$ cat src/rtl/alu_pkg.sv
// Shared definitions for the multi-cycle ALU: opcodes, flag bit positions and FSM states.
package alu_pkg;

    // Opcode encodings inherited from the combinational ALU
    localparam logic [3:0] ALU_ADD  = 4'b0000;
    localparam logic [3:0] ALU_SUB  = 4'b0001;
    localparam logic [3:0] ALU_QADD = 4'b0010;
    localparam logic [3:0] ALU_SBC  = 4'b0011;
    localparam logic [3:0] ALU_CMP  = 4'b0100;
    localparam logic [3:0] ALU_ADC  = 4'b0101;
    localparam logic [3:0] ALU_AND  = 4'b0111;
    localparam logic [3:0] ALU_ORR  = 4'b1000;
    localparam logic [3:0] ALU_EOR  = 4'b1001;
    localparam logic [3:0] ALU_MVN  = 4'b1010;
    localparam logic [3:0] ALU_MUL  = 4'b1011;

    // Positions inside the {N,Z,C,V} flag register
    localparam int unsigned FLAG_N = 3;
    localparam int unsigned FLAG_Z = 2;
    localparam int unsigned FLAG_C = 1;
    localparam int unsigned FLAG_V = 0;

    typedef enum logic {
        IDLE     = 1'b0,
        MUL_BUSY = 1'b1
    } state_t;

endpackage

$ cat src/rtl/alu_mul_iter.sv
// Iterative unsigned multiplier retiring MUL_STEP multiplier bits per cycle,
// stopping as soon as the remaining multiplier bits are all zero.
// Ports:
//   clk, rst_n : clock, asynchronous active-low reset (aborts any product in flight)
//   start      : load a/b and begin iterating (next cycle is the first iteration)
//   a, b       : multiplicand, multiplier
//   done       : high in the cycle whose iteration produces the final product
//   product    : low WIDTH bits of a*b, valid while done is high
module alu_mul_iter #(
    parameter int unsigned WIDTH    = 32,
    parameter int unsigned MUL_STEP = 8
) (
    input  logic             clk,
    input  logic             rst_n,
    input  logic             start,
    input  logic [WIDTH-1:0] a,
    input  logic [WIDTH-1:0] b,
    output logic             done,
    output logic [WIDTH-1:0] product
);

    localparam int unsigned NCHUNK = WIDTH / MUL_STEP;
    localparam int unsigned CW     = (NCHUNK > 1) ? $clog2(NCHUNK) : 1;

    logic             running;
    logic [WIDTH-1:0] a_sh;
    logic [WIDTH-1:0] b_rem;
    logic [WIDTH-1:0] acc;
    logic [WIDTH-1:0] partial;
    logic [WIDTH-1:0] b_next;
    logic [CW-1:0]    iter;

    // One iteration: add multiplicand times the lowest remaining chunk
    always_comb begin
        partial = a_sh * WIDTH'(b_rem[MUL_STEP-1:0]);
        product = acc + partial;
        b_next  = b_rem >> MUL_STEP;
        // Iteration count is a backstop; b_next reaches zero by the last chunk anyway
        done    = running && ((b_next == '0) || (iter == CW'(NCHUNK - 1)));
    end

    always_ff @(posedge clk or negedge rst_n) begin
        if (!rst_n) begin
            running <= 1'b0;
            a_sh    <= '0;
            b_rem   <= '0;
            acc     <= '0;
            iter    <= '0;
        end else if (start) begin
            running <= 1'b1;
            a_sh    <= a;
            b_rem   <= b;
            acc     <= '0;
            iter    <= '0;
        end else if (running) begin
            acc   <= product;
            a_sh  <= a_sh << MUL_STEP;
            b_rem <= b_next;
            iter  <= iter + CW'(1);
            if (done) begin
                running <= 1'b0;
            end
        end
    end

endmodule

$ cat src/rtl/alu_mc.sv
// Registered multi-cycle ALU with NZCV flag register, carry-in ops, saturating
// add and an early-terminating iterative multiplier.
// Ports:
//   clk, rst_n          : clock, asynchronous active-low reset
//   in_valid, in_ready  : request handshake (one op per accept)
//   alu_control         : opcode
//   set_flags           : write NZCV from this op (CMP always writes)
//   operand_a/operand_b : operands (operand_b is the multiplier for MUL)
//   out_valid, out_ready: result handshake
//   result, illegal_op  : registered result, set when the opcode was unused
//   flags               : architectural {N,Z,C,V}
module alu_mc
    import alu_pkg::*;
#(
    parameter int unsigned WIDTH    = 32,
    parameter int unsigned MUL_STEP = 8
) (
    input  logic             clk,
    input  logic             rst_n,
    input  logic             in_valid,
    output logic             in_ready,
    input  logic [3:0]       alu_control,
    input  logic             set_flags,
    input  logic [WIDTH-1:0] operand_a,
    input  logic [WIDTH-1:0] operand_b,
    output logic             out_valid,
    input  logic             out_ready,
    output logic [WIDTH-1:0] result,
    output logic [3:0]       flags,
    output logic             illegal_op
);

    localparam int unsigned SW = WIDTH + 1;
    localparam logic [WIDTH-1:0] SAT_MAX = {1'b0, {(WIDTH-1){1'b1}}};
    localparam logic [WIDTH-1:0] SAT_MIN = {1'b1, {(WIDTH-1){1'b0}}};

    state_t           state;
    state_t           state_next;
    logic             accept;
    logic             is_mul;
    logic             mul_start;
    logic             mul_done;
    logic [WIDTH-1:0] mul_product;
    logic             mul_set_flags;
    logic [3:0]       mul_flags;

    logic             sub_op;
    logic             cin;
    logic [WIDTH-1:0] b_op;
    logic [SW-1:0]    sum;
    logic             ovf;
    logic             wr_arith;
    logic             wr_nz;
    logic [WIDTH-1:0] dp_result;
    logic             dp_illegal;
    logic [3:0]       dp_flags;

    alu_mul_iter #(
        .WIDTH    (WIDTH),
        .MUL_STEP (MUL_STEP)
    ) u_mul (
        .clk     (clk),
        .rst_n   (rst_n),
        .start   (mul_start),
        .a       (operand_a),
        .b       (operand_b),
        .done    (mul_done),
        .product (mul_product)
    );

    // Single-cycle datapath: one shared WIDTH+1 adder for all add/subtract ops
    always_comb begin
        sub_op     = (alu_control == ALU_SUB) || (alu_control == ALU_SBC) || (alu_control == ALU_CMP);
        b_op       = sub_op ? ~operand_b : operand_b;
        cin        = 1'b0;
        if ((alu_control == ALU_SUB) || (alu_control == ALU_CMP)) begin
            cin = 1'b1;
        end else if ((alu_control == ALU_SBC) || (alu_control == ALU_ADC)) begin
            cin = flags[FLAG_C];
        end
        sum        = {1'b0, operand_a} + {1'b0, b_op} + SW'(cin);
        ovf        = (operand_a[WIDTH-1] == b_op[WIDTH-1]) && (sum[WIDTH-1] != operand_a[WIDTH-1]);

        dp_result  = '0;
        dp_illegal = 1'b0;
        wr_arith   = 1'b0;
        wr_nz      = 1'b0;
        case (alu_control)
            ALU_ADD, ALU_SUB, ALU_SBC, ALU_ADC: begin
                dp_result = sum[WIDTH-1:0];
                wr_arith  = set_flags;
            end
            ALU_CMP: begin
                dp_result = sum[WIDTH-1:0];
                wr_arith  = 1'b1;
            end
            ALU_QADD: begin
                dp_result = ovf ? (operand_a[WIDTH-1] ? SAT_MIN : SAT_MAX) : sum[WIDTH-1:0];
                wr_arith  = set_flags;
            end
            ALU_AND: begin dp_result = operand_a & operand_b; wr_nz = set_flags; end
            ALU_ORR: begin dp_result = operand_a | operand_b; wr_nz = set_flags; end
            ALU_EOR: begin dp_result = operand_a ^ operand_b; wr_nz = set_flags; end
            ALU_MVN: begin dp_result = ~operand_a;            wr_nz = set_flags; end
            ALU_MUL: dp_result = '0;
            default: dp_illegal = 1'b1;
        endcase

        dp_flags = flags;
        if (wr_arith || wr_nz) begin
            dp_flags[FLAG_N] = dp_result[WIDTH-1];
            dp_flags[FLAG_Z] = (dp_result == '0);
        end
        if (wr_arith) begin
            dp_flags[FLAG_C] = sum[WIDTH];
            dp_flags[FLAG_V] = ovf;
        end

        mul_flags = flags;
        if (mul_set_flags) begin
            mul_flags[FLAG_N] = mul_product[WIDTH-1];
            mul_flags[FLAG_Z] = (mul_product == '0);
        end
    end

    // FSM state register
    always_ff @(posedge clk or negedge rst_n) begin
        if (!rst_n) begin
            state <= IDLE;
        end else begin
            state <= state_next;
        end
    end

    // FSM next state
    always_comb begin
        state_next = state;
        case (state)
            IDLE:     if (mul_start) state_next = MUL_BUSY;
            MUL_BUSY: if (mul_done)  state_next = IDLE;
            default:  state_next = IDLE;
        endcase
    end

    // FSM outputs: handshake and multiplier launch
    always_comb begin
        in_ready  = (state == IDLE) && (!out_valid || out_ready);
        accept    = in_valid && in_ready;
        is_mul    = (alu_control == ALU_MUL);
        mul_start = accept && is_mul;
    end

    // Output and flag registers; a retiring result and a new load may share an edge
    always_ff @(posedge clk or negedge rst_n) begin
        if (!rst_n) begin
            out_valid     <= 1'b0;
            result        <= '0;
            flags         <= '0;
            illegal_op    <= 1'b0;
            mul_set_flags <= 1'b0;
        end else begin
            if (out_valid && out_ready) begin
                out_valid <= 1'b0;
            end
            if (accept && !is_mul) begin
                out_valid  <= 1'b1;
                result     <= dp_result;
                illegal_op <= dp_illegal;
                flags      <= dp_flags;
            end
            if (mul_start) begin
                mul_set_flags <= set_flags;
            end
            if ((state == MUL_BUSY) && mul_done) begin
                out_valid  <= 1'b1;
                result     <= mul_product;
                illegal_op <= 1'b0;
                flags      <= mul_flags;
            end
        end
    end

endmodule

$ cat config.mk
export PLATFORM = ihp-sg13g2
export DESIGN_NAME = alu_mc
export DESIGN_NICKNAME = d
export VERILOG_FILES = /design/src/rtl/alu_pkg.sv /design/src/rtl/alu_mul_iter.sv /design/src/rtl/alu_mc.sv
export SDC_FILE = /design/constraint.sdc
export NUM_CORES = 1
export LEC_CHECK = 0
export BUFFER_PORTS_ARGS = -buffer_cell sg13g2_buf_4
export CAP_MARGIN = 0
export CORE_MARGIN = 22
export CORE_UTILIZATION = 60
export CTS_CLUSTER_DIAMETER = 100
export DETAILED_ROUTE_END_ITERATION = 8
export PLACE_DENSITY = 0.83
export SYNTH_ARGS = -nofsm -noshare
export SYNTH_HDL_FRONTEND = slang
export SYNTH_HIERARCHICAL = 1
export SYNTH_SLANG_ARGS = --single-unit
$ cat constraint.sdc
create_clock -name clk -period 5 [get_ports clk]
set_input_delay 1 -clock clk [delete_from_list [all_inputs] [get_ports clk]]
set_output_delay 1 -clock clk [all_outputs]
set_load 0.01 [all_outputs]
==> qor.txt, run 1 <==
Clock skew -> 0.0109 ns
Reg2reg start -> u_mul/b_rem[5]
Row Count -> 69
Slew Viols, Final -> 0
Main combinational cell family by area after synthesis -> simple AND/OR/NAND/NOR gates
Lkg Pwr -> 1.77 µW
Cell Area, Synth -> 41,200 µm²
Final setup vio count -> 0
Peak supply drop -> 6220 µV
Die area -> 93,700 µm²
Initial antenna violation count -> 0
Pre-CTS setup slack -> 0.231 ns
Hold Crit Endpoint -> u_mul/b_rem[30]
Hold wc startpoint -> u_mul/b_rem[30]
Nets@finish -> 3,840
Critical path required time -> 5.25 ns
CORE AREA -> 68,200 µm²
Via Count -> 25,500
Arrival time worst endpoint -> 5.01 ns
Total power -> 9590 µW
Reg2Reg Capture Point -> flags[2]
Port bufs -> 111
Simple-Gate Fraction of Synth Area -> 0.309
First-pass GRT wire length -> 152 mm
WS Path Type -> reg2reg
Post-Syn Instances -> 3,594
Average size of a mapped cell -> 11.5 µm²
Die Y -> 306 µm
Worst Hold Slack -> 0.321 ns
Worst hold path class -> reg2reg
Top-Level Pins -> 112
Hold Path Stages -> 2
GR Util All Layers -> 0.134
Synth Register Bits -> 139
Total of max-cap violations -> 0
Pwr dens -> 220 nW/µm²
Clock root buffer -> buf_8
H-tree levels -> 5
Synth Warn # -> 4
Clock Pin Slew Worst Setup and Hold Paths -> 0.03 ns
Critical Path Max Stage Delay -> 0.29 ns
Post-DP HPWL -> 80.7 mm
Syn-to-layout area delta -> 5.79%
Worst-Margin Slew -> 0.621 ns
R2r setup slk -> 0.24 ns
CTS tree -> done
Starting density of the core -> 0.604
Outcome -> finished, violations left
Drc violations -> 0
Pins over their fanout limit -> 1
CP Max Fanout -> 8
Number of DRC markers in iteration 0 -> 1,891
Crit-path slowest cell -> dfrbpq_1
Final worst slack -> 0.238 ns
Layout cell share with drive strength beyond 1 -> 0.0604
Grt total ovfl -> 0
Final Non-Filler Cells -> 3,776
Max Clk Rate -> 210 MHz
Final GP Congestion -> 0.570
Register area share after synthesis -> 0.165
Total wire length -> 98.8 mm
Post-synthesis mux area share -> 0.0132
Main synth FF type -> dfrbpq_1
Startpoint type of the worst setup path -> flop
Post-synth cell types -> 40
Drt wl/cell -> 26.2 µm
Largest net degree at the start of global routing -> 17
Die W -> 306 µm
Slew headroom -> 0.752
Post-route ant nets -> 0
Mapped Nets -> 3,667
Compound-Gate Fraction of Synth Area -> 0.219
Critical Path End Type -> flop
DR vias/cell -> 6.76
Hold-fix buffers at CTS -> 0
Post-synthesis xor/xnor area fraction -> 0.191
Clk Latency, worst-skew pair -> 0.37 ns
Cts bufs inserted -> 49
Failing checks -> max-fanout violations
Cell count of the worst reg-to-reg path -> 30
Fin crit period -> 4.76 ns
Taps Inserted -> 0
Final Hold Fails -> 0
Clk sink count -> 139
Dpl cells -> 3,678
ANT cells -> 0
Clk buf depth -> 3
Pre-antenna DRT Iters -> 5
Vias in the first global route -> 23,300
Final period util -> 0.952
stage by stage:
stage	setup TNS (ns)	util	cell area (µm²)
2_1_floorplan	0	-	41200
3_3_place_gp	0	0.611	41700
3_5_place_dp	0	0.611	41700
4_1_cts	0	0.633	43200
5_1_grt	-0.186	0.639	43600
6_report	0	0.639	43600
cell usage after synthesis, types with 20 or more instances:
library cell | number | area (µm²)
nand2_1 | 510 | 3700
xnor2_1 | 429 | 6230
o21ai_1 | 422 | 3830
a21oi_1 | 281 | 2550
nor2_1 | 268 | 1950
buf_1 | 240 | 1740
dfrbpq_1 | 139 | 6810
nand3_1 | 139 | 1260
and2_1 | 128 | 1160
xor2_1 | 112 | 1630
inv_1 | 105 | 572
a22oi_1 | 97 | 1050
nor3_1 | 81 | 735
or2_1 | 66 | 599
nand4_1 | 63 | 686
buf_2 | 62 | 562
a21o_1 | 59 | 749
nor2b_1 | 54 | 490
nand2b_1 | 52 | 472
a221oi_1 | 50 | 726
nor4_1 | 44 | 479
buf_8 | 32 | 755
mux2_1 | 30 | 544
buf_4 | 28 | 406
nand3b_1 | 20 | 254
sequential cells by signal (all words and copies together), names as in the netlist:
register	cells
result	32
u_mul/a_sh	32
u_mul/acc	32
u_mul/b_rem	32
flags	4
u_mul/iter	2
illegal_op	1
mul_set_flags	1
out_valid	1
state	1
u_mul/running	1
cells in the final DEF, fill, tap and decap left out, drive strengths merged:
| cell type | instances |
|---|---|
| and3 | 17 |
| nand3 | 139 |
| nor4 | 49 |
| nand3b | 20 |
| a21oi | 288 |
| and2 | 128 |
| a22oi | 97 |
| nor2b | 58 |
| nor3 | 83 |
| xnor2 | 429 |
| buf | 537 |
| inv | 117 |
| or4 | 9 |
| mux2 | 30 |
| nand4 | 63 |
| or3 | 17 |
| and4 | 9 |
| nand2 | 514 |
| o21ai | 422 |
| dfrbpq | 139 |
| or2 | 66 |
| nand2b | 53 |
| nor2 | 270 |
| xor2 | 112 |
| a221oi | 50 |
| a21o | 60 |
repair_timing:
action,CTS,global route
setup buffers,0,38
resized for setup,0,26
setup endpoints to repair,0,1
cell families after synthesis:
group / after synthesis
buf+inv: 472
xor+xnor: 541
flops: 139
compound gates: 917
simple gates: 1495
mux: 30
routing by layer:
metal	part of all wire	vias to the layer above	routed length (µm)	GRT usage
Metal1	-	12600	-	-
Metal2	0.46	11500	45500	0.326
Metal3	0.43	1372	42300	0.204
Metal4	0.11	34	10700	0.0204
Metal5	0.0025	-	245	0.000110
how the worst max path moves through the flow:
stage	start	to	slack (ns)	depth (start not counted)
final	u_mul/b_rem[5]	flags[2]	0.24	30
after global routing	u_mul/b_rem[5]	flags[2]	-0.19	29
after CTS	u_mul/a_sh[1]	flags[2]	0.10	27
after detailed placement	u_mul/a_sh[1]	flags[2]	0.23	27
after global placement	u_mul/b_rem[1]	flags[2]	0.39	28
after floorplan	u_mul/b_rem[3]	flags[2]	1.08	30
layout make-up:
cell class	count	area, µm²
Multi-Input combinational cell	2983	30200
Fill cell	3706	24600
Sequential cell	139	6810
Timing Repair Buffer	488	4420
Clock buffer	49	1500
Inverter	106	579
Clock inverter	11	59.9
power by group:
| part | internal [µW] | switching, µW | total, µW |
|---|---|---|---|
| registers | 2120 | 358 | 2480 |
| logic | 2170 | 3570 | 5740 |
| clock network | 954 | 411 | 1370 |
| total | 5250 | 4340 | 9590 |
worst max-delay path, delay by kind of cell (launching register included):
family | cells | cell delay, ns
compound gates | 12 | 1.58
xor+xnor | 3 | 0.50
buf+inv | 5 | 0.73
flops | 1 | 0.29
simple gates | 10 | 1.55
Power figures use the tool's default switching activity.
==> run 2: changes to the inputs <==
CELL_PAD_IN_SITES_DETAIL_PLACEMENT = 0   (was not set)
CELL_PAD_IN_SITES_GLOBAL_PLACEMENT = 1   (was not set)
CORE_UTILIZATION = 49   (was 60)
PLACE_DENSITY = 0.88   (was 0.83)
RECOVER_POWER = 25   (was not set)
==> run 2 against run 1 <==
- the flow now finishes without violations
- flip-flop and latch count did not move
- worst hold slack got worse by 0.0059 ns
- cell area up 0.88%
- critical endpoint unchanged
- total power rose by 2.3%
- utilization decreased by 11 points
- critical path depth is 1 lower
- fmax rose by 2.8%
- first-iteration DRC count decreased by 9.5%
- via count down 3.2%
==> qor.txt, run 2 (synthesized netlist as in run 1, its figures left out) <==
Die W -> 334 µm
Final period util -> 0.927
Top Usage Layer GRT -> Metal2
Post-route ant nets -> 0
Clock Pin Slew Worst Setup and Hold Paths -> 0.02 ns
Cell depth of the worst setup path -> 29
CTS tree -> done
Syn-to-layout area delta -> 6.71%
GR Util All Layers -> 0.112
Worst Hold Slack -> 0.315 ns
Cell family with most CP delay -> simple AND/OR/NAND/NOR gates
Cell count of the worst reg-to-reg path -> 29
R2r setup slk -> 0.37 ns
Clk sink count -> 139
Critical Path Max Stage Delay -> 0.29 ns
Clk buf depth -> 3
Max Clk Rate -> 216 MHz
Metal4 Track Usage GR -> 0.00993
Reg2reg start -> u_mul/b_rem[0]
Top-Level Pins -> 112
Commonest non-fill, non-tap cells in the layout -> nand2_1 (509), xnor2_1 (429), o21ai_1 (422)
Largest net degree at the start of global routing -> 9
Number of DRC markers in iteration 0 -> 1,712
Top cell by count, worst path -> xnor2_1
ANT cells -> 0
Final Non-Filler Cells -> 3,778
Slew headroom -> 0.787
Final setup vio count -> 0
DR vias/cell -> 6.54
Pwr dens -> 223 nW/µm²
Die area -> 112,000 µm²
Taps Inserted -> 0
Initial antenna violation count -> 0
Row Count -> 76
Grt total ovfl -> 0
Starting density of the core -> 0.496
WS Path Type -> reg2reg
Lkg Pwr -> 2.64 µW
Hold Path Stages -> 2
Pins over their fanout limit -> 0
Global-route track usage on Metal3 -> 0.178
Design area -> 44,000 µm²
Critical path required time -> 5.13 ns
Port bufs -> 111
Worst-Margin Slew -> 0.534 ns
Metal2 usage in global routing -> 0.269
Setup TNS Final -> 0 ns
First-pass GRT wire length -> 151 mm
Reg2Reg Capture Point -> flags[2]
WP buf/inv -> 5
Layout cell share with drive strength beyond 1 -> 0.0556
Fin crit period -> 4.63 ns
Vias in the first global route -> 23,200
Startpoint type of the worst setup path -> flop
Pre-antenna DRT Iters -> 6
Peak supply drop -> 6080 µV
Clock root buffer -> buf_16
Clock skew -> 0.00593 ns
Die Y -> 334 µm
Commonest non-fill, non-tap cell in the layout -> nand2_1
Post-DP HPWL -> 82.2 mm
Worst hold path class -> reg2reg
Hold wc startpoint -> state
Final Hold Fails -> 0
Post-DP Area -> 41,700 µm²
Final GP Congestion -> 0.524
Arrival time worst endpoint -> 4.76 ns
Outcome -> finished clean
Clk Latency, worst-skew pair -> 0.25 ns
Slew Viols, Final -> 0
Cts bufs inserted -> 41
Drc violations -> 0
Drt wl/cell -> 26.1 µm
Via Count -> 24,700
CP Max Fanout -> 8
CORE AREA -> 83,200 µm²
Crit-path slowest cell -> or4_2
CP startpoint -> u_mul/b_rem[0]
H-tree levels -> 5
Nets@finish -> 3,832
Total wire length -> 98.8 mm
Critical Path End Type -> flop
Dpl cells -> 3,681
Critical Path End -> flags[2]
Total of max-cap violations -> 0
run 2: cell count changes in the layout (fill, tap and decap cells not counted), sizes merged:
cell	before	now
inv	117	127
buf	537	529
run 2: what timing repair did:
item / in CTS / in global routing
gates resized for setup: 0 / 23
hold buffers: 0 / 0
endpoints found under the setup margin: 0 / 1
setup buffers: 0 / 35
run 2: layout make-up:
class | instances | area [µm²]
fill | 5042 | 39200
multi-input combinational | 2983 | 30200
sequential | 139 | 6810
timing repair buffer | 488 | 4420
clock buffer | 41 | 1860
inverter | 106 | 579
clock inverter | 21 | 114
run 2: worst reg2reg max path, delay by kind of cell (launching register included):
kind            cells  stage delay, ns
simple gates        8            1.37
flops               1            0.20
buf+inv             5            0.71
compound gates      8            1.01
xor+xnor            8            1.21
run 2: power by group:
| part | internal (µW) | switching, µW |
|---|---|---|
| logic | 2180 | 3500 |
| clock network | 1200 | 450 |
| registers | 2130 | 364 |
run 2: routing by layer:
metal   vias up  wire length [µm]
Metal1    12600                 -
Metal3      831             43600
Metal2    11300             47800
Metal4       29              7230
Metal5        -               197
run 2: worst min-delay path by stage:
stage                 endpoint  slack, ns
2_1_floorplan  u_mul/b_rem[28]       0.28
3_3_place_gp             state       0.30
3_5_place_dp             state       0.31
4_1_cts                  state       0.31
5_1_grt        u_mul/b_rem[30]       0.33
6_report                 state       0.31
run 2: per-stage QoR:
step                       util  total power, µW  worst slack [ns]
final                     0.529             9820             0.367
after detailed placement  0.501             7970             0.123
after floorplan               -             6680              1.08
after CTS                 0.525             9650            0.0654
after global placement    0.501             7920             0.262
after global routing      0.529            10500           -0.0313
